Note: the PDK is modified. The flow below ran on IHP SG13G2 with a modified .lib file, in which the cells' delays, pin capacitances and power were randomly rescaled. The results are therefore not those of the original IHP SG13G2. The other PDK files (.lef, .gds, wire RC) are unchanged.

==> src/rtl/spike_packet_encoder.sv <==
// Serialises a 256-bit end-of-image spike vector into 8-bit neuron-index packets behind a Wishbone FIFO.
// Optional per-frame timestamp byte in each entry when SPIKE_ENC_TIMESTAMP_EN is defined.
module spike_packet_encoder #(
  parameter logic [31:0] BASE_ADDR  = 32'h3000_8000,
  parameter int          FIFO_DEPTH = 16
) (
  input  logic         clk,
  input  logic         rst,
  input  logic         spike_valid_i,
  input  logic [255:0] spike_vec_i,
  input  logic         wbs_cyc_i,
  input  logic         wbs_stb_i,
  input  logic         wbs_we_i,
  input  logic [3:0]   wbs_sel_i,
  input  logic [31:0]  wbs_adr_i,
  input  logic [31:0]  wbs_dat_i,
  output logic         wbs_ack_o,
  output logic [31:0]  wbs_dat_o,
  output logic         busy_o,
  output logic         frame_done_o
);
  localparam int AW = $clog2(FIFO_DEPTH);
  localparam logic [AW:0] DEPTH_L = (AW+1)'(FIFO_DEPTH);
`ifdef SPIKE_ENC_TIMESTAMP_EN
  localparam int EW = 16;
`else
  localparam int EW = 8;
`endif

  typedef enum logic {IDLE, SCAN} state_t;
  typedef struct packed {
    logic       rd;
    logic       wr;
    logic [1:0] sel;
  } wb_req_t;

  state_t         state, state_nxt;
  logic [255:0]   pending, pend_clr;
  logic [8:0]     frame_count;
  logic           dropped;
  logic [7:0]     low_idx;
  logic           capture, push, scan_done, drop;

  logic [EW-1:0]  mem [FIFO_DEPTH];
  logic [AW-1:0]  wr_ptr, rd_ptr;
  logic [AW:0]    level;
  logic [8:0]     level9;
  logic [7:0]     level_sat;
  logic           empty, full, pop, flush, clr_drop;
  logic [EW-1:0]  entry;
  logic [31:0]    rdata;
  wb_req_t        req;
  logic           hit;
  logic           unused_bits;

  assign unused_bits = ^{wbs_sel_i, wbs_dat_i[31:2], wbs_adr_i[1:0]};

  assign empty     = (level == '0);
  assign full      = (level == DEPTH_L);
  assign level9    = 9'(level);
  assign level_sat = level9[8] ? 8'hFF : level9[7:0];
  assign busy_o    = (state == SCAN);
  assign pend_clr  = pending & (pending - 256'd1);

  // Lowest set bit wins: the last assignment in a descending loop.
  always_comb begin
    low_idx = '0;
    for (int i = 255; i >= 0; i--)
      if (pending[i]) low_idx = 8'(i);
  end

  always_ff @(posedge clk or posedge rst)
    if (rst) state <= IDLE;
    else     state <= state_nxt;

  always_comb begin
    state_nxt = state;
    capture   = 1'b0;
    push      = 1'b0;
    scan_done = 1'b0;
    drop      = 1'b0;
    case (state)
      IDLE: if (spike_valid_i) begin
        capture   = 1'b1;
        state_nxt = SCAN;
      end
      SCAN: begin
        drop = spike_valid_i;
        if (pending == '0) begin
          scan_done = 1'b1;
          state_nxt = IDLE;
        end else if (!full) begin
          push = 1'b1;
          if (pend_clr == '0) begin
            scan_done = 1'b1;
            state_nxt = IDLE;
          end
        end
      end
      default: state_nxt = IDLE;
    endcase
  end

  always_ff @(posedge clk or posedge rst)
    if (rst) begin
      pending      <= '0;
      frame_count  <= '0;
      dropped      <= 1'b0;
      frame_done_o <= 1'b0;
    end else begin
      frame_done_o <= scan_done;
      if (capture) begin
        pending     <= spike_vec_i;
        frame_count <= '0;
      end else if (push) begin
        pending     <= pend_clr;
        frame_count <= frame_count + 9'd1;
      end
      if (drop)          dropped <= 1'b1;
      else if (clr_drop) dropped <= 1'b0;
    end

`ifdef SPIKE_ENC_TIMESTAMP_EN
  logic [7:0] ts;
  always_ff @(posedge clk or posedge rst)
    if (rst)            ts <= '0;
    else if (scan_done) ts <= ts + 8'd1;
  assign entry = {ts, low_idx};
`else
  assign entry = low_idx;
`endif

  // Wishbone decode; a request is taken only while ack is low, giving one-cycle acks.
  assign hit      = (wbs_adr_i[31:4] == BASE_ADDR[31:4]);
  assign req.rd   = wbs_cyc_i & wbs_stb_i & hit & ~wbs_ack_o & ~wbs_we_i;
  assign req.wr   = wbs_cyc_i & wbs_stb_i & hit & ~wbs_ack_o &  wbs_we_i;
  assign req.sel  = wbs_adr_i[3:2];
  assign pop      = req.rd & (req.sel == 2'd0) & ~empty;
  assign flush    = req.wr & (req.sel == 2'd2) & wbs_dat_i[0];
  assign clr_drop = req.wr & (req.sel == 2'd2) & wbs_dat_i[1];

  always_comb begin
    rdata = '0;
    if (req.rd)
      case (req.sel)
        2'd0: if (!empty) rdata = {16'h8000, 16'(mem[rd_ptr])};
        2'd1: rdata = {7'd0, frame_count, level_sat, 4'd0, dropped, busy_o, full, empty};
        default: rdata = '0;
      endcase
  end

  always_ff @(posedge clk)
    if (push) mem[wr_ptr] <= entry;

  // Flush beats a same-edge push, so that entry is discarded.
  always_ff @(posedge clk or posedge rst)
    if (rst) begin
      wr_ptr <= '0;
      rd_ptr <= '0;
      level  <= '0;
    end else if (flush) begin
      wr_ptr <= '0;
      rd_ptr <= '0;
      level  <= '0;
    end else begin
      if (push) wr_ptr <= wr_ptr + 1'b1;
      if (pop)  rd_ptr <= rd_ptr + 1'b1;
      case ({push, pop})
        2'b10:   level <= level + 1'b1;
        2'b01:   level <= level - 1'b1;
        default: level <= level;
      endcase
    end

  always_ff @(posedge clk or posedge rst)
    if (rst) begin
      wbs_ack_o <= 1'b0;
      wbs_dat_o <= '0;
    end else begin
      wbs_ack_o <= req.rd | req.wr;
      wbs_dat_o <= rdata;
    end
endmodule

==> config.mk <==
export PLATFORM = ihp-sg13g2
export DESIGN_NAME = spike_packet_encoder
export DESIGN_NICKNAME = d
export VERILOG_FILES = /design/src/rtl/spike_packet_encoder.sv
export SDC_FILE = /design/constraint.sdc
export NUM_CORES = 1
export LEC_CHECK = 0
export ABC_AREA = 1
export BUFFER_PORTS_ARGS = -buffer_cell sg13g2_buf_1
export CAP_MARGIN = 20
export CORE_MARGIN = 22
export CORE_UTILIZATION = 41
export DETAILED_ROUTE_END_ITERATION = 6
export LIB_FILES = /design/modified/sg13g2_stdcell_typ_1p20V_25C.lib
export SYNTH_ARGS = -nofsm -noshare
export SYNTH_HDL_FRONTEND = slang
export SYNTH_SLANG_ARGS = --single-unit
==> constraint.sdc <==
create_clock -name clk -period 9.85 [get_ports clk]
set_clock_uncertainty 0.2 [all_clocks]
set_input_delay 1.97 -clock clk [delete_from_list [all_inputs] [get_ports clk]]
set_output_delay 1.97 -clock clk [all_outputs]
set_load 0.1 [all_outputs]
==> ihp-sg13g2_excerpts/config.mk <==
# From ihp-sg13g2/config.mk (excerpt)
# A value set with ?= is a default, which the design's own settings replace.
export DONT_USE_CELLS += \
sg13g2_lgcp_1 \
sg13g2_sighold \
sg13g2_slgcp_1 \
sg13g2_dfrbp_2
export CORE_MARGIN ?= 17.5
export PLACE_DENSITY ?= 0.65
export MIN_ROUTING_LAYER    ?= Metal2
export MAX_ROUTING_LAYER    ?= Metal5
==> ihp-sg13g2_excerpts/tech.lef <==
# From ihp-sg13g2/lef/sg13g2_tech.lef (excerpt)
LAYER Metal2
  TYPE ROUTING ;
  DIRECTION VERTICAL ;
  PITCH 0.48 ;
  WIDTH 0.20 ;
END Metal2
LAYER Metal3
  TYPE ROUTING ;
  DIRECTION HORIZONTAL ;
  PITCH 0.42 ;
  WIDTH 0.20 ;
END Metal3
LAYER Metal4
  TYPE ROUTING ;
  DIRECTION VERTICAL ;
  PITCH 0.48 ;
  WIDTH 0.20 ;
END Metal4
LAYER Metal5
  TYPE ROUTING ;
  DIRECTION HORIZONTAL ;
  PITCH 0.42 ;
  WIDTH 0.20 ;
END Metal5
# From ihp-sg13g2/lef/sg13g2_stdcell.lef (excerpt)
SITE CoreSite
  CLASS CORE ;
  SIZE 0.48 BY 3.78 ;
END CoreSite
==> ihp-sg13g2_excerpts/setRC.tcl <==
# From ihp-sg13g2/setRC.tcl (excerpt)
# kohm/um and pF/um, for estimates until the routed wires are extracted.
set_layer_rc -layer Metal2 -resistance 2.53519E-03 -capacitance 1.69121E-04
set_layer_rc -layer Metal3 -resistance 1.54329E-03 -capacitance 1.82832E-04
set_layer_rc -layer Metal4 -resistance 6.31424E-04 -capacitance 1.66454E-04
set_layer_rc -layer Metal5 -resistance 6.84051E-04 -capacitance 8.57431E-05
set_wire_rc -signal -resistance 2.07259E-03 -capacitance 1.73072E-04
set_wire_rc -clock -resistance 2.48603E-03 -capacitance 1.44812E-04
==> ihp-sg13g2_excerpts/modified/cells.lib <==
/* modified .lib: these are not the original PDK's values */
/* Excerpt of the modified library that the flow read. It holds, for a selection of cell families,
   the type with the most total area after synthesis of the first run. Some cells of the worst setup
   path after synthesis of the first run are included. Delay tables are given for some arcs of that
   path, cut to the rows and columns near its slews and loads. Further tables are examples, with
   their first few index points only. Other cells, attributes and tables are omitted. */
/* /design/modified/sg13g2_stdcell_typ_1p20V_25C.lib (modified) */
library (sg13g2_stdcell_typ_1p20V_25C) {
  delay_model : table_lookup;
  capacitive_load_unit (1,pf);
  leakage_power_unit : "1pW";
  time_unit : "1ns";
  voltage_unit : "1V";
  nom_voltage : 1.2;
  power_lut_template (POWER_7x7ds1) {
    variable_1 : input_transition_time;
    variable_2 : total_output_net_capacitance;
  }
  lu_table_template (TIMING_DELAY_7x7ds1) {
    variable_1 : input_net_transition;
    variable_2 : total_output_net_capacitance;
  }
  power_lut_template (passive_POWER_7x1ds1) {
    variable_1 : input_transition_time;
  }
  cell (sg13g2_a21o_1) {
    area : 12.7008;
    cell_leakage_power : 139.3;
    pin (X) {
      direction : "output";
      function : "((A1*A2)+B1)";
      timing () {
        related_pin : "A1";
        timing_sense : positive_unate;
        timing_type : combinational;
        cell_rise (TIMING_DELAY_7x7ds1) {
          index_1 ("0.0186, 0.0966, 0.174");
          index_2 ("0.001, 0.0234");
          values ( \
            "0.0880379, 0.165091", \
            "0.127141, 0.20433", \
            "0.154853, 0.233267" \
          );
        }
      }
    }
    pin (A1) {
      direction : "input";
      capacitance : 0.00252735;
    }
    pin (A2) {
      direction : "input";
      capacitance : 0.00261083;
    }
    pin (B1) {
      direction : "input";
      capacitance : 0.00244742;
    }
  }
  cell (sg13g2_and2_1) {
    area : 9.072;
    cell_leakage_power : 67.4289;
    pin (X) {
      direction : "output";
      function : "(A*B)";
      timing () {
        related_pin : "A";
        timing_sense : positive_unate;
        timing_type : combinational;
        cell_rise (TIMING_DELAY_7x7ds1) {
          index_1 ("0.0186, 0.0966");
          index_2 ("0.001, 0.0234, 0.039");
          values ( \
            "0.0477342, 0.097259, 0.128725", \
            "0.0709108, 0.121136, 0.152548" \
          );
        }
      }
    }
    pin (A) {
      direction : "input";
      capacitance : 0.00213575;
    }
    pin (B) {
      direction : "input";
      capacitance : 0.00213034;
    }
  }
  cell (sg13g2_buf_1) {
    area : 7.2576;
    cell_leakage_power : 61.7775;
    pin (X) {
      direction : "output";
      function : "A";
    }
    pin (A) {
      direction : "input";
      capacitance : 0.00235393;
    }
  }
  cell (sg13g2_buf_8) {
    area : 23.5872;
    pin (X) {
      direction : "output";
      function : "A";
      timing () {
        related_pin : "A";
        timing_sense : positive_unate;
        timing_type : combinational;
        cell_rise (TIMING_DELAY_7x7ds1) {
          index_1 ("0.0186, 0.0966");
          index_2 ("0.001, 0.1872, 0.312");
          values ( \
            "0.0441376, 0.101682, 0.136337", \
            "0.074006, 0.132479, 0.167016" \
          );
        }
      }
    }
    pin (A) {
      direction : "input";
      capacitance : 0.00890841;
    }
  }
  cell (sg13g2_dfrbpq_1) {
    area : 48.9888;
    cell_leakage_power : 474.78;
    pin (Q) {
      direction : "output";
      function : "IQ";
      timing () {
        related_pin : "CLK";
        timing_sense : non_unate;
        timing_type : rising_edge;
        cell_fall (TIMING_DELAY_7x7ds1) {
          index_1 ("0.0186, 0.0966");
          index_2 ("0.001, 0.0234");
          values ( \
            "0.158914, 0.215392", \
            "0.197651, 0.254259" \
          );
        }
      }
    }
    pin (CLK) {
      direction : "input";
      capacitance : 0.00285277;
      internal_power () {
        rise_power (passive_POWER_7x1ds1) {
          index_1 ("0.0186, 0.0966, 0.174");
          values ( \
            "0.0114887, 0.0110869, 0.0111144" \
          );
        }
      }
    }
    pin (D) {
      direction : "input";
      capacitance : 0.00146221;
    }
    pin (RESET_B) {
      direction : "input";
      capacitance : 0.00523926;
    }
    ff (IQ,IQN) {
      clear : "RESET_B'";
      clocked_on : "CLK";
      next_state : "D";
    }
  }
  cell (sg13g2_inv_1) {
    area : 5.4432;
    cell_leakage_power : 56.7029;
    pin (Y) {
      direction : "output";
      function : "!(A)";
    }
    pin (A) {
      direction : "input";
      capacitance : 0.00266673;
    }
  }
  cell (sg13g2_inv_8) {
    area : 18.144;
    pin (Y) {
      direction : "output";
      function : "!(A)";
      timing () {
        related_pin : "A";
        timing_sense : negative_unate;
        timing_type : combinational;
        cell_rise (TIMING_DELAY_7x7ds1) {
          index_1 ("0.0186, 0.0966, 0.174");
          index_2 ("0.001, 0.1872, 0.312");
          values ( \
            "0.0146985, 0.0761651, 0.115272", \
            "0.0270446, 0.114313, 0.155002", \
            "0.032943, 0.144597, 0.190012" \
          );
        }
      }
    }
    pin (A) {
      direction : "input";
      capacitance : 0.0208792;
    }
  }
  cell (sg13g2_mux2_1) {
    area : 18.144;
    cell_leakage_power : 197.071;
    pin (X) {
      direction : "output";
      function : "(!S*A0)+(S*A1)";
      timing () {
        related_pin : "A0";
        timing_sense : positive_unate;
        timing_type : combinational;
        cell_rise (TIMING_DELAY_7x7ds1) {
          index_1 ("0.0186, 0.0966, 0.174");
          index_2 ("0.001, 0.0234");
          values ( \
            "0.074652, 0.141382", \
            "0.108209, 0.175254", \
            "0.131045, 0.198933" \
          );
        }
      }
    }
    pin (A0) {
      direction : "input";
      capacitance : 0.0020298;
    }
    pin (A1) {
      direction : "input";
      capacitance : 0.00210577;
    }
    pin (S) {
      direction : "input";
      capacitance : 0.00368673;
    }
  }
  cell (sg13g2_nand2_1) {
    area : 7.2576;
    cell_leakage_power : 35.7481;
    pin (Y) {
      direction : "output";
      function : "!(A*B)";
      timing () {
        related_pin : "A";
        timing_sense : negative_unate;
        timing_type : combinational;
        cell_rise (TIMING_DELAY_7x7ds1) {
          index_1 ("0.0186, 0.0966");
          index_2 ("0.001, 0.0234, 0.039");
          values ( \
            "0.01772, 0.067751, 0.101475", \
            "0.0340904, 0.10102, 0.135947" \
          );
        }
        cell_fall (TIMING_DELAY_7x7ds1) {
          index_1 ("0.0186, 0.0966, 0.174");
          index_2 ("0.001, 0.0234, 0.039");
          values ( \
            "0.0235165, 0.0968308, 0.146549", \
            "0.0412863, 0.129167, 0.179538", \
            "0.0513027, 0.156934, 0.210748" \
          );
        }
      }
      internal_power () {
        related_pin : "B";
        rise_power (POWER_7x7ds1) {
          index_1 ("0.0186, 0.0966, 0.174");
          index_2 ("0.001, 0.0234, 0.039");
          values ( \
            "0.00187979, 0.00202197, 0.00199818", \
            "0.00173278, 0.00189078, 0.00189579", \
            "0.00184489, 0.00183136, 0.00186712" \
          );
        }
      }
    }
    pin (A) {
      direction : "input";
      capacitance : 0.00271277;
    }
    pin (B) {
      direction : "input";
      capacitance : 0.00279943;
    }
  }
  cell (sg13g2_nand2_2) {
    area : 10.8864;
    pin (Y) {
      direction : "output";
      function : "!(A*B)";
      timing () {
        related_pin : "A";
        timing_sense : negative_unate;
        timing_type : combinational;
        cell_rise (TIMING_DELAY_7x7ds1) {
          index_1 ("0.0186, 0.0966");
          index_2 ("0.001, 0.0468");
          values ( \
            "0.0159469, 0.0676206", \
            "0.0303981, 0.100895" \
          );
        }
      }
    }
    pin (A) {
      direction : "input";
      capacitance : 0.00525612;
    }
    pin (B) {
      direction : "input";
      capacitance : 0.00537034;
    }
  }
  cell (sg13g2_nand3_1) {
    area : 9.072;
    pin (Y) {
      direction : "output";
      function : "!(A*B*C)";
      timing () {
        related_pin : "A";
        timing_sense : negative_unate;
        timing_type : combinational;
        cell_fall (TIMING_DELAY_7x7ds1) {
          index_1 ("0.0186, 0.0966");
          index_2 ("0.001, 0.0234");
          values ( \
            "0.0342651, 0.14059", \
            "0.0541481, 0.169323" \
          );
        }
      }
    }
    pin (A) {
      direction : "input";
      capacitance : 0.00270698;
    }
    pin (B) {
      direction : "input";
      capacitance : 0.00282892;
    }
    pin (C) {
      direction : "input";
      capacitance : 0.00280042;
    }
  }
  cell (sg13g2_nor2_1) {
    area : 7.2576;
    cell_leakage_power : 57.2172;
    pin (Y) {
      direction : "output";
      function : "!(A+B)";
      timing () {
        related_pin : "A";
        timing_sense : negative_unate;
        timing_type : combinational;
        cell_rise (TIMING_DELAY_7x7ds1) {
          index_1 ("0.0186, 0.0966");
          index_2 ("0.001, 0.0234, 0.039");
          values ( \
            "0.0528544, 0.217875, 0.330997", \
            "0.0826694, 0.25709, 0.370592" \
          );
        }
      }
    }
    pin (A) {
      direction : "input";
      capacitance : 0.00234132;
    }
    pin (B) {
      direction : "input";
      capacitance : 0.00224768;
    }
  }
  cell (sg13g2_o21ai_1) {
    area : 9.072;
    cell_leakage_power : 67.1192;
    pin (Y) {
      direction : "output";
      function : "!((A1+A2)*B1)";
      timing () {
        related_pin : "A1";
        timing_sense : negative_unate;
        timing_type : combinational;
        cell_rise (TIMING_DELAY_7x7ds1) {
          index_1 ("0.0186, 0.0966");
          index_2 ("0.001, 0.0234, 0.039");
          values ( \
            "0.05481, 0.183374, 0.271407", \
            "0.0781856, 0.209946, 0.298211" \
          );
        }
      }
      internal_power () {
        related_pin : "B1";
        rise_power (POWER_7x7ds1) {
          index_1 ("0.0186, 0.0966, 0.174");
          index_2 ("0.001, 0.0234");
          values ( \
            "0.00172614, 0.00224959", \
            "0.00156982, 0.00200902", \
            "0.00172095, 0.00186158" \
          );
        }
      }
    }
    pin (A1) {
      direction : "input";
      capacitance : 0.00337155;
    }
    pin (A2) {
      direction : "input";
      capacitance : 0.0033406;
    }
    pin (B1) {
      direction : "input";
      capacitance : 0.00320963;
    }
  }
  cell (sg13g2_or4_1) {
    area : 14.5152;
    cell_leakage_power : 54.608;
    pin (X) {
      direction : "output";
      function : "(A+B+C+D)";
      timing () {
        related_pin : "A";
        timing_sense : positive_unate;
        timing_type : combinational;
        cell_rise (TIMING_DELAY_7x7ds1) {
          index_1 ("0.0186, 0.0966, 0.174");
          index_2 ("0.001, 0.0234, 0.039");
          values ( \
            "0.0479605, 0.0974056, 0.128777", \
            "0.0785473, 0.127884, 0.159266", \
            "0.0996833, 0.149897, 0.181164" \
          );
        }
      }
    }
    pin (A) {
      direction : "input";
      capacitance : 0.00251021;
    }
    pin (B) {
      direction : "input";
      capacitance : 0.00242224;
    }
    pin (C) {
      direction : "input";
      capacitance : 0.00239046;
    }
    pin (D) {
      direction : "input";
      capacitance : 0.00231082;
    }
  }
  cell (sg13g2_tiehi) {
    area : 7.2576;
    cell_leakage_power : 34.8397;
    pin (L_HI) {
      direction : "output";
      function : "1";
    }
  }
  cell (sg13g2_xnor2_1) {
    area : 14.5152;
    cell_leakage_power : 114.913;
    pin (Y) {
      direction : "output";
      function : "!(A^B)";
      timing () {
        related_pin : "A";
        timing_sense : non_unate;
        timing_type : combinational;
        cell_rise (TIMING_DELAY_7x7ds1) {
          index_1 ("0.0186, 0.0966");
          index_2 ("0.001, 0.0234, 0.039");
          values ( \
            "0.0446048, 0.15286, 0.226605", \
            "0.067189, 0.179238, 0.253281" \
          );
        }
      }
    }
    pin (A) {
      direction : "input";
      capacitance : 0.00449743;
    }
    pin (B) {
      direction : "input";
      capacitance : 0.00407065;
    }
  }
}
The following results are with the modified .lib, not the original.
======== Word level (Yosys, flattened, before mapping) ========
Memory sizes are Yosys's and may differ from the RTL's.
Index checks and enable logic that the tools add are counted.
Widths: inputs -> output; s select.
word-level totals
  word-level logic and storage cells ...... 335
  memories kept ........................... 1
  bits in registers ....................... 314
  bits in writable memories ............... 128
  output and inout bits ................... 35
  bits of input ports ..................... 330
operators by class
  add/sub/neg operators ................... 6
  muxes and demuxes ....................... 287
  bitwise gates (word level) .............. 16
  equal/unequal tests ..................... 6
  reduce and logical (&&, ||, !) cells .... 9
memories
  name  words  width  read ports  clocked after Yosys merged registers in  wr ports  RTL line  text
  mem   16     8      1           0                                        1         44        logic [EW-1:0] mem [FIFO_DEPTH];
operators with widths
  kind                     count
  $mux 8                   256
  $logic_not 256->1        2
  $mux 256                 2
  $and 256x256->256        1
  $sub 256x1->256 const B  1
  $mux 32                  2
  $pmux 32 s2              1
  $eq 28x26->1 const B     1
  $mux 9                   2
  $mux 1                   17
  $mux 4                   4
  $and 1x1->1              10
  $pmux 5 s2               1
  $add 9x1->9 const B      1
  $add 4x1->4 const B      2
  $reduce_bool 2->1        4
  $add 5x1->5 const B      1
  $eq 5x5->1 const B       1
  $logic_not 5->1          1
  $mux 5                   1
  $sub 5x1->5 const B      1
  $eq 2x1->1 const B       2
  $eq 2x2->1 const B       2
  $not 1->1                4
  4 further kinds          4

======== Logic depth before layout (Yosys ltp) ========
Gate-level depths: netlist of the first run.
  word-level depth ........................ 256
  depth in mapped cells ................... 260
  depth with buffers taken out ............ 257

======== Worst setup path after synthesis of the first run ========
OpenSTA, ideal clock, no wires.
  path kind ............................... register to register
  from .................................... register pending[254]
  to ...................................... memory mem[4][0]
  library setup time ...................... 0.118 ns
  setup slack ............................. 2.310 ns
  buffers on the path ..................... 3
  arrival ................................. 7.222 ns
  clock period less this slack ............ 7.540 ns
  cell stages (with the launch flop) ...... 261
  required time ........................... 9.532 ns
  cells stage by stage .................... dfrbpq_1 buf_4 inv_8 nand2_2 nand2_2 nand2_1 nand2_1 nand2_2 nand2_2 nand2_1 nand2_1 nand2_1 nand2_1 nand2_1 nand2_1 nand2_1 nand2_1 nand2_2 [225 not listed] nand2_1 nand2_1 nand2_1 nand2_2 nand2_2 nand2_1 nand2_1 nand2_2 nand2_1 nand2_1 nand2_1 nand2_1 nand2_2 nand2_1 buf_8 buf_8 nand3_1 nand2_2
between the ends
  word-level cells in the longest chain between the ends .. 255
  elaborated cells on any way between the ends .. 260
  those cells by class .................... mux (259); reduce/logical (1)
RTL lines
  element                   RTL line  text
  start: declaration        38        logic [255:0] pending, pend_clr;
  start signal: assignment  113       pending <= spike_vec_i;
  start signal: assignment  116       pending <= pend_clr;
  $mux 8 (255 in series)    69        if (pending[i]) low_idx = 8'(i);
  end: declaration          44
Parallel ways exist; a longest one is shown, timed or not.

======== Worst setup path in the final report of the first run ========
  from .................................... register pending[0]
  to ...................................... register frame_done_o
between the ends
  word-level cells in the longest chain between the ends .. 7
  elaborated cells on any way between the ends .. 8
  those cells by class .................... add/sub (1); mux (4); bitwise (1); reduce/logical (2)
RTL lines
  element                 RTL line  text
  $sub 256x1->256         63        assign pend_clr = pending & (pending - 256'd1);
  $and 256x256->256       63
  $logic_not 256->1       94        if (pend_clr == '0) begin
  $mux 1                  94
  $mux 1                  92        end else if (!full) begin
  $mux 1 (*)              89        if (pending == '0) begin
  $mux 1 (*)              82        case (state)
  named net scan_done     42        logic capture, push, scan_done, drop;
  end signal: assignment  111       frame_done_o <= scan_done;
  end: declaration        20        output logic frame_done_o
The timed path passes the listed nets; every way through them passes the cells marked *.
A chain may end at the register's enable or synchronous reset.

======== Use of the excerpt's cells after synthesis of the first run ========
instances and area
  library cell      count  area (um^2)
  dfrbpq_1          433    21212.2
  nand2_1           1032   7489.8
  o21ai_1           695    6305.0
  inv_1             778    4234.8
  nand3_1           194    1760.0
  nor2_1            201    1458.8
  nand2_2           109    1186.6
  buf_1             148    1074.1
  a21o_1            68     863.7
  buf_8             30     707.6
  or4_1             9      130.6
  mux2_1            4      72.6
  and2_1            7      63.5
  inv_8             1      18.1
  xnor2_1           1      14.5
  tiehi             1      7.3
  other types (24)  429    4632.8
  all cells         4140   51232.1

======== Cell delays on the worst setup path before layout of the first run ========
OpenSTA, ideal clock, no wires.
start of the path
  path kind ............................... register to register
  clock arrival at the launching flip-flop .. 0.0000 ns
arcs
  library cell      arc       edge in and out  slew at the input (ns)  output load (pF)  arc delay (ns)  arrival at the output (ns)
  dfrbpq_1          CLK to Q  rise to fall     0.0000                  0.0037            0.1564          0.1564
  buf_4             A to X    fall to fall     0.0229                  0.0310            0.0674          0.2238
  inv_8             A to Y    fall to rise     0.0303                  0.0088            0.0193          0.2431
  nand2_2           A to Y    rise to fall     0.0131                  0.0052            0.0276          0.2707
  nand2_2           A to Y    fall to rise     0.0221                  0.0028            0.0186          0.2893
  nand2_1           A to Y    rise to fall     0.0180                  0.0027            0.0288          0.3181
  nand2_1           A to Y    fall to rise     0.0237                  0.0053            0.0287          0.3468
  nand2_2           A to Y    rise to fall     0.0285                  0.0052            0.0310          0.3779
  nand2_2           A to Y    fall to rise     0.0244                  0.0028            0.0190          0.3969
  nand2_1           A to Y    rise to fall     0.0171                  0.0027            0.0286          0.4256
  nand2_1           A to Y    fall to rise     0.0228                  0.0028            0.0226          0.4482
  nand2_1           A to Y    rise to fall     0.0216                  0.0027            0.0297          0.4779
  [237 not listed]  -         -                -                       -                 -               -
  nand2_1           A to Y    rise to fall     0.0194                  0.0052            0.0374          6.8390
  nand2_2           A to Y    fall to rise     0.0334                  0.0028            0.0208          6.8598
  nand2_1           A to Y    rise to fall     0.0171                  0.0027            0.0286          6.8885
  nand2_1           A to Y    fall to rise     0.0229                  0.0028            0.0226          6.9111
  nand2_1           A to Y    rise to fall     0.0209                  0.0027            0.0296          6.9406
  nand2_1           A to Y    fall to rise     0.0223                  0.0053            0.0283          6.9690
  nand2_2           A to Y    rise to fall     0.0297                  0.0027            0.0269          6.9959
  nand2_1           A to Y    fall to rise     0.0181                  0.0091            0.0356          7.0315
  buf_8             A to X    rise to rise     0.0380                  0.0255            0.0592          7.0907
  buf_8             A to X    rise to rise     0.0214                  0.0274            0.0534          7.1440
  nand3_1           A to Y    rise to fall     0.0215                  0.0052            0.0549          7.1989
  nand2_2           A to Y    fall to rise     0.0553                  0.0014            0.0233          7.2222
at the end point
  arrival ................................. 7.2222 ns
  required time ........................... 9.5321 ns
  setup slack ............................. 2.3099 ns

The following results are with the modified .lib, not the original.
==> results of run 1 <==
==> state kept, by name (all words and copies together) (netlist names) <==
signal and cells:
busy_o 1, dropped 1, frame_count 9, frame_done_o 1
level 5, mem 128, pending 256, rd_ptr 4
wbs_ack_o 1, wbs_dat_o 23, wr_ptr 4
==> cells by family (layout without fill, tap and decap cells) <==
family | after synthesis | after routing
xor+xnor | 1 | 1
simple gates | 1842 | 1842
flops | 433 | 433
mux | 4 | 4
compound gates | 816 | 816
other cells | 2 | 137
buf+inv | 1042 | 1608
==> synth_stat cells (2+ instances only) <==
master       n
a21o_1      68
a21oi_1     18
a221oi_1     5
a22oi_1     30
and2_1       7
and4_1       4
buf_1      148
buf_16       2
buf_4       32
buf_8       30
dfrbpq_1   433
inv_1      778
inv_2       41
inv_4        9
mux2_1       4
nand2_1   1032
nand2_2    109
nand2b_1    62
nand3_1    194
nand3b_1     9
nand4_1    107
nor2_1     201
nor2_2      16
nor2b_1      8
nor3_1      38
nor3_2      10
nor4_1      22
nor4_2       5
o21ai_1    695
or2_1        4
or3_1        2
or4_1        9
==> worst min-delay path: stages, from the launching register on <==
cell and delay [ps]:
dfrbpq_1 170, nand2_1 30, o21ai_1 30
==> through the flow <==
step	power (mW)	setup TNS, ps
floorplan	2.43	0
global placement	2.45	0
detailed placement	2.45	0
CTS	4.04	0
global route	4.11	-818
finish	4.04	0
==> power groups by stage <==
stage | clock, mW | combinational [mW] | sequential (mW)
2_1_floorplan | 0 | 0.0478 | 2.38
6_report | 1.59 | 0.0977 | 2.34
4_1_cts | 1.60 | 0.0968 | 2.34
5_1_grt | 1.66 | 0.109 | 2.34
3_3_place_gp | 0 | 0.0956 | 2.36
3_5_place_dp | 0 | 0.0964 | 2.36
==> final timing paths <==
kind                       cells past startpoint  startpoint           end  slack (ps)
max in group asynchronous                      9         rst   pending[99]        6130
min                                            2   mem[9][3]     mem[9][3]          70
max reg2reg                                  105  pending[0]  frame_done_o         310
min reg2reg                                    2   mem[9][3]     mem[9][3]          70
min in group asynchronous                      2         rst  pending[243]        1830
max                                          105  pending[0]  frame_done_o         310
==> cell type report <==
type / count / area (sq um)
Multi-Input combinational cell: 2663 / 23100
Timing Repair Buffer: 712 / 5190
Tie cell: 137 / 994
Clock buffer: 67 / 3000
Fill cell: 7762 / 66100
Sequential cell: 433 / 21200
Inverter: 829 / 4650
==> timing repair <==
item,CTS,global route
setup buffers,0,158
setup endpoints to repair,0,16
resized for setup,0,17
==> routing by layer <==
layer | wire, microns | vias to the layer above
Metal5 | 70 | -
Metal2 | 64500 | 12800
Metal4 | 8150 | 16
Metal3 | 61700 | 1021
Metal1 | - | 14600
==> impl_metrics.csv, run 1 <==
group,metric,value,unit
setup_path,arrival,9460,ps
synthesis,yosysTopAreaCell,"dfrbpq_1",
setup_path,endpoint_kind,"flop",
cells_and_area,layout_commonest_cell,"nand2_1",
clock_network,hold_buffers,0,
timing,drv_slew,0,
power_and_ir_drop,ir_drop,2540,uV
routing,wl_per_cell,27.8,microns
power_and_ir_drop,clkPwrFrac,39.5,%
power_and_ir_drop,seqPwrFrac,58.1,%
synthesis,synth_xor_area_share,0.0283,%
timing,fmax,105,MHz
timing,worst_slew_pin_slew,567,ps
synthesis,synth.area.top_cells,"dfrbpq_1, nand2_1, o21ai_1",
setup_path,path_max_fanout,6,
clock_network,clk_pin_slew_worst_paths,20,ps
place,place_congestion,0.588,
run,maxCapViolations,0,
timing,drv_fanout,0,
timing,layout_setup_ws,306,ps
setup_path,cp_common_cell,"buf_1",
cells_and_area,layout-drive-gt1-share,5.70,%
synthesis,synth_cell_types,40,
power_and_ir_drop,power_leakage,2670,nW
synthesis,synth_simple_gate_area_share,29.7,%
setup_path,cpMaxStageDelayCell,"nor4_2",
power_and_ir_drop,switching_share,15.5,%
routing,vias_per_cell,5.86,
floorplanning,n_tap_cell,0,
clock_network,h-tree-depth,3,
routing,vias,28400,
floorplanning,die_y,397,microns
setup_path,worst_setup_path_start_kind,"flop",
synthesis,synth_top_area_share,41.4,%
cells_and_area,stdcell_area,58100,sq um
place,placed_cell_area,53900,sq um
synthesis,yosysWarnings,1,
floorplanning,rows,93,
clock_network,cts.path.max_buffers,3,
global_routing,first_global_vias,27600,
routing,route.detailed.drc,0,
clock_network,cts_tree,"built",
global_routing,grt_max_degree,9,
timing,fin_crit_sh,96.9,%
min_path,worstHoldPathType,"flop to flop",
setup_path,crit_family,"simple AND/OR/NAND/NOR gates",
place,dp.cells,4616,
synthesis,syn_inst,4140,
setup_path,crit_buf_inv,54,
clock_network,numCtsBuffers,64,
power_and_ir_drop,p_comb_share,2.4,%
clock_network,root_buffer,"buf_16",
global_routing,top_usage_layer,"Metal2",
timing,finalSetupViolCount,0,
setup_path,path_class,"flop to flop",
cells_and_area,postLayoutCoreUtil,46.8,%
power_and_ir_drop,intPower,3.41,mW
timing,rsz0062_at_grt,"yes",
outcome,outcome,"finished clean",
routing,firstDrtPassIters,5,
cells_and_area,n_antenna_cell,0,
global_routing,overflow,0,
synthesis,synth_comb_area_leader,"simple AND/OR/NAND/NOR gates",
setup_path,cpPeakStageDelay,260,ps
timing,hold_ws,72.7,ps
place,place_ws,758,ps
timing,slew_headroom,77.4,%
timing,hold_viol,0,
synthesis,synth-seq-cells,433,
clock_network,clock_latency,230,ps
global_routing,grtUsageTotal,10.5,%
place,hpwl,110,mm
synthesis,synth_ff_type,"dfrbpq_1",
clock_network,clock_sinks,433,
synthesis,synth-compound-area-share,15.1,%
cells_and_area,nets,5170,
global_routing,grt_first_pass_wirelength,194,mm
place,placement.io_buffers,319,
routing,wl,134,mm
routing,drtIter0Drc,1675,
synthesis,synthMuxAreaShare,0.142,%
global_routing,metal4_usage,0.132,%
timing,min_period,9540,ps
synthesis,avgSynthCellArea,12.4,sq um
global_routing,grt_use_metal3,17.8,%
cells_and_area,layout_common_cells,"nand2_1, inv_1, buf_1",
global_routing,grt_util_metal2,24.9,%
cells_and_area,area_growth,13.4,%
synthesis,ys_seq_area_share,41.4,%
power_and_ir_drop,power_density,69.5,nW/um^2
setup_path,cp.required,9760,ps
floorplanning,initial_core_util,41.3,%
global_routing,antenna_found_initial,0,
floorplanning,ios,365,
floorplanning,die_x,397,microns
floorplanning,dieArea,158000,sq um
synthesis,syn_area,51200,sq um
routing,drt.antenna.violating_nets,0,
cells_and_area,final_cell_count_no_fill,4841,
floorplanning,core,124000,sq um
power_and_ir_drop,p_switching,625,uW
Power figures use the tool's default switching activity.
==> run 2, diff against run 1 <==
CORE_UTILIZATION = 25   (was 41)
clock period = 7.8 ns   (was 9.85 ns; I/O delays follow)
The following results are with the modified .lib, not the original.
==> impl_metrics.csv, run 2 (synthesis results as in run 1) <==
group,metric,value,unit
outcome,outcome,"finished with violations",
outcome,violations,"negative setup slack",
timing,drv_fanout,0,
setup_path,crit_buf_inv,49,
timing,hold_viol,0,
power_and_ir_drop,p_total,5.12,mW
cells_and_area,n_antenna_cell,0,
clock_network,clock_sinks,433,
setup_path,cp_common_cell,"buf_1",
power_and_ir_drop,power_leakage,5570,nW
clock_network,hold_buffers,0,
routing,wl_per_cell,29.9,microns
cells_and_area,stdcell_area,59700,sq um
setup_path,r2r_setup_slack,-670,ps
timing,fmax,118,MHz
floorplanning,die_y,497,microns
routing,vias,28800,
routing,wl,149,mm
cells_and_area,largest_register,"pending",
min_path,worstHoldPathType,"flop to flop",
cells_and_area,layout-drive-gt1-share,7.64,%
timing,fin_crit_sh,109,%
setup_path,path_class,"flop to flop",
floorplanning,initial_core_util,25.2,%
place,place_ws,-742,ps
cells_and_area,nets,5314,
cells_and_area,area_growth,16.4,%
timing,finalSetupViolCount,18,
clock_network,numCtsBuffers,64,
global_routing,grt_first_pass_wirelength,216,mm
routing,drt.antenna.violating_nets,0,
cells_and_area,largest_reg_flops,256,
floorplanning,ios,365,
run,maxCapViolations,0,
clock_network,root_buffer,"buf_16",
global_routing,grtUsageTotal,7.64,%
cells_and_area,top_regs,"pending: 256 flops, mem: 128 flops, wbs_dat_o: 23 flops",
setup_path,arrival,8380,ps
clock_network,cts_tree,"built",
global_routing,grt_max_degree,9,
routing,drtIter0Drc,1574,
setup_path,endpoint_kind,"flop",
clock_network,h-tree-depth,3,
clock_network,clk_pin_slew_worst_paths,20,ps
setup_path,worst_setup_path_start_kind,"flop",
place,hpwl,124,mm
setup_path,path_max_fanout,2,
clock_network,cts.path.max_buffers,3,
setup_path,cpPeakStageDelay,210,ps
routing,firstDrtPassIters,5,
cells_and_area,layout_commonest_cell,"nand2_1",
routing,route.detailed.drc,0,
place,placement.io_buffers,319,
cells_and_area,layout_common_cells,"nand2_1, buf_1, inv_1",
place,place_congestion,0.544,
place,placed_cell_area,55600,sq um
power_and_ir_drop,power_density,85.8,nW/um^2
routing,vias_per_cell,5.78,
global_routing,antenna_found_initial,0,
setup_path,cpMaxStageDelayCell,"dfrbpq_2",
timing,tns,-10920,ps
timing,min_period,8470,ps
timing,layout_setup_ws,-666,ps
timing,slew_headroom,77.4,%
clock_network,clock_latency,230,ps
floorplanning,core,203000,sq um
timing,worst_slew_pin_slew,565,ps
cells_and_area,postLayoutCoreUtil,29.3,%
floorplanning,dieArea,247000,sq um
setup_path,cp.required,7710,ps
floorplanning,rows,119,
floorplanning,die_x,497,microns
timing,drv_slew,0,
timing,rsz0062_at_grt,"yes",
setup_path,crit_family,"simple AND/OR/NAND/NOR gates",
global_routing,first_global_vias,29200,
floorplanning,n_tap_cell,0,
power_and_ir_drop,ir_drop,2540,uV
global_routing,overflow,0,
[run 2: metal layers]
metal | global-route usage [%] | routed length (microns) | part of all wire, %
Metal3 | 13.4 | 71800 | 48
Metal4 | 0.189 | 5630 | 3.8
Metal2 | 17.3 | 71600 | 48
Metal5 | 0 | 9 | 0.0060
[run 2: metrics by stage]
step                      std cells  hold WS [ps]
after floorplan                4275          52.8
after global placement         4846          62.2
after detailed placement       4846          64.9
after CTS                      4975          70.8
after global routing           4985          75.0
final                          4985          69.4
[run 2: worst paths after layout]
check	from	endpoint	cells past startpoint
max	pending[0]	frame_done_o	103
max reg2reg	pending[0]	frame_done_o	103
max in group asynchronous	rst	wbs_dat_o[16]	9
min in group asynchronous	rst	pending[8]	3
min	mem[12][2]	mem[12][2]	2
min reg2reg	mem[12][2]	mem[12][2]	2
[run 2: where the power goes]
group          total [mW]  internal (mW)  switching [mW]
Clock                2.02           1.30           0.720
Combinational       0.132         0.0428          0.0884
Sequential           2.96           2.96         0.00423
[run 2: cell type report]
| cell class | count | area (sq um) |
|---|---|---|
| clock buffers | 66 | 2970 |
| tie cells | 137 | 994 |
| repair buffers | 856 | 6420 |
| inverters | 829 | 4660 |
| flip-flops and latches | 433 | 21200 |
| clock inverters | 1 | 10.9 |
| multi-input cells | 2663 | 23400 |
| fillers | 14100 | 144000 |
[run 2: tightest hold or removal path, cell delays in order (launching register included)]
cell and delay, ps:
dfrbpq_1 170, nand2_1 30, o21ai_1 30
[run 2: what timing repair did]
item | 4_1_cts | 5_1_grt
pin swaps | 1 | 3
setup buffers | 62 | 10
setup endpoints to repair | 18 | 40
resized for setup | 63 | 58
==> run 3, diff against run 2 <==
ABC_AREA = 0   (was 1)
clock period = 10.91 ns   (was 7.8 ns; I/O delays follow)
The following results are with the modified .lib, not the original.
==> impl_metrics.csv, run 3 <==
group,metric,value,unit
setup_path,cp.required,10820,ps
global_routing,grt_max_degree,9,
clock_network,h-tree-depth,3,
cells_and_area,layout-drive-gt1-share,3.67,%
routing,vias,28000,
cells_and_area,final.fill_count,14200,
synthesis,synth_top_area_share,40.9,%
outcome,outcome,"finished clean",
synthesis,synth_comb_area_leader,"simple AND/OR/NAND/NOR gates",
synthesis,synthMuxAreaShare,2.78,%
timing,fmax,216,MHz
floorplanning,core,206000,sq um
global_routing,overflow,0,
clock_network,clk_pin_slew_worst_paths,20,ps
global_routing,grtUsageTotal,8.20,%
synthesis,yosysMostFrequentCell,"o21ai_1",
timing,rsz0062_at_grt,"no",
synthesis,synth-compound-area-share,19.4,%
place,placement.io_buffers,319,
synthesis,yosysTopAreaCell,"dfrbpq_1",
cells_and_area,largest_reg_flops,256,
floorplanning,ios,365,
synthesis,synth_cell_types,37,
timing,hold_viol,0,
clock_network,postCtsSetupRepairBufs,0,
synthesis,synth_simple_gate_area_share,23.5,%
setup_path,path_max_fanout,8,
routing,route.detailed.drc,0,
timing,tns,0,ps
cells_and_area,nets,4252,
setup_path,r2r_setup_slack,6270,ps
routing,wl_per_cell,41.9,microns
cells_and_area,layout_commonest_cell,"buf_1",
cells_and_area,top_regs,"pending: 256 flops, mem: 128 flops, wbs_dat_o: 23 flops",
floorplanning,n_tap_cell,0,
clock_network,cts.path.max_buffers,3,
cells_and_area,area_growth,6.84,%
place,hpwl,137,mm
setup_path,path_class,"flop to flop",
place,place_congestion,0.584,
routing,firstDrtPassIters,5,
routing,wl,164,mm
timing,finalSetupViolCount,0,
clock_network,hold_buffers,0,
clock_network,cts.repair.resized,0,
floorplanning,die_y,500,microns
clock_network,clock_latency,240,ps
timing,worst_slew_pin_slew,1020,ps
setup_path,worst_setup_path_start_kind,"flop",
floorplanning,rows,120,
synthesis,ys_seq_area_share,40.9,%
timing,fin_crit_sh,42.5,%
synthesis,synth-seq-cells,433,
synthesis,synth_common_cells,"o21ai_1, dfrbpq_1, buf_1",
min_path,worstHoldPathType,"flop to flop",
cells_and_area,layout_common_cells,"buf_1, o21ai_1, dfrbpq_1",
timing,drv_slew,0,
setup_path,endpoint_kind,"flop",
global_routing,antenna_found_initial,6,
routing,drt.antenna.violating_nets,0,
synthesis,syn_inst,3706,
clock_network,root_buffer,"buf_16",
timing,min_period,4640,ps
synthesis,synth.area.top_cells,"dfrbpq_1, o21ai_1, a22oi_1",
synthesis,syn_area,51900,sq um
synthesis,synth_xor_area_share,0.588,%
synthesis,synth_ff_type,"dfrbpq_1",
routing,drtIter0Drc,2261,
run,maxCapViolations,0,
clock_network,clock_sinks,433,
synthesis,avgSynthCellArea,14.0,sq um
timing,hold_ws,50.0,ps
floorplanning,dieArea,250000,sq um
synthesis,yosysWarnings,1,
clock_network,numCtsBuffers,64,
global_routing,first_global_vias,27400,
routing,vias_per_cell,7.14,
clock_network,cts_tree,"built",
floorplanning,die_x,500,microns
timing,drv_fanout,0,
setup_path,arrival,4550,ps
timing,slew_headroom,59.5,%
global_routing,grt_first_pass_wirelength,228,mm
cells_and_area,largest_register,"pending",
floorplanning,initial_core_util,25.1,%
==> run 3: cell families after synthesis <==
| group | after synthesis |
|---|---|
| simple gates | 1277 |
| xor+xnor | 21 |
| other cells | 2 |
| mux | 41 |
| flops | 433 |
| buf+inv | 929 |
| compound gates | 1003 |
==> run 3: final timing paths <==
| check | end | depth (start not counted) | from |
|---|---|---|---|
| min in group asynchronous | pending[24] | 2 | rst |
| max in group asynchronous | wbs_dat_o[23] | 8 | rst |
| hold / removal | wbs_dat_o[20] | 1 | frame_count[4] |
| hold reg to reg | wbs_dat_o[20] | 1 | frame_count[4] |
| setup reg to reg | pending[47] | 15 | pending[115] |
| setup / recovery | pending[47] | 15 | pending[115] |
==> run 3: final cells by class <==
type,count,area (sq um),share of cell area [%]
tie cells,137,994,1.79
flip-flops and latches,433,21200,38.3
clock buffers,66,2970,5.36
diodes,1,5.44,0.00982
multi-input cells,2342,24000,43.3
inverters,353,1920,3.47
clock inverters,1,10.9,0.0196
repair buffers,591,4290,7.74
==> run 3: per-stage QoR <==
stage | utilization (%) | instance area, sq um | cells | worst slack, ps
after floorplan | - | 52900 | 3841 | 3520
after global placement | 25.4 | 52400 | 3856 | 6390
after detailed placement | 25.4 | 52400 | 3856 | 6360
after CTS | 26.9 | 55400 | 3923 | 6490
after global routing | 26.9 | 55400 | 3924 | 6180
final | 26.9 | 55400 | 3924 | 6270
==> run 3: critical path, cell delays in order (launching register included) <==
cell and delay, ps:
dfrbpq_1 240, nor4_1 810, nand4_1 640, or4_1 260, nor4_2 550, a21o_1 450
nand2_1 240, buf_1 180, buf_1 180, buf_1 170, buf_1 160, buf_1 140
buf_1 120, o21ai_1 50, a22oi_1 80, inv_1 40
==> run 3: metal layers <==
layer,global-route usage (%),routed length [microns],part of all wire (%)
Metal2,18.1,73500,45
Metal4,0.484,9850,6.0
Metal3,14.2,78300,48
Metal5,0.360,2640,1.6
Power of run 3 is not shown: default switching activity piles up to over one toggle a cycle in this logic, so the estimate is an artifact.
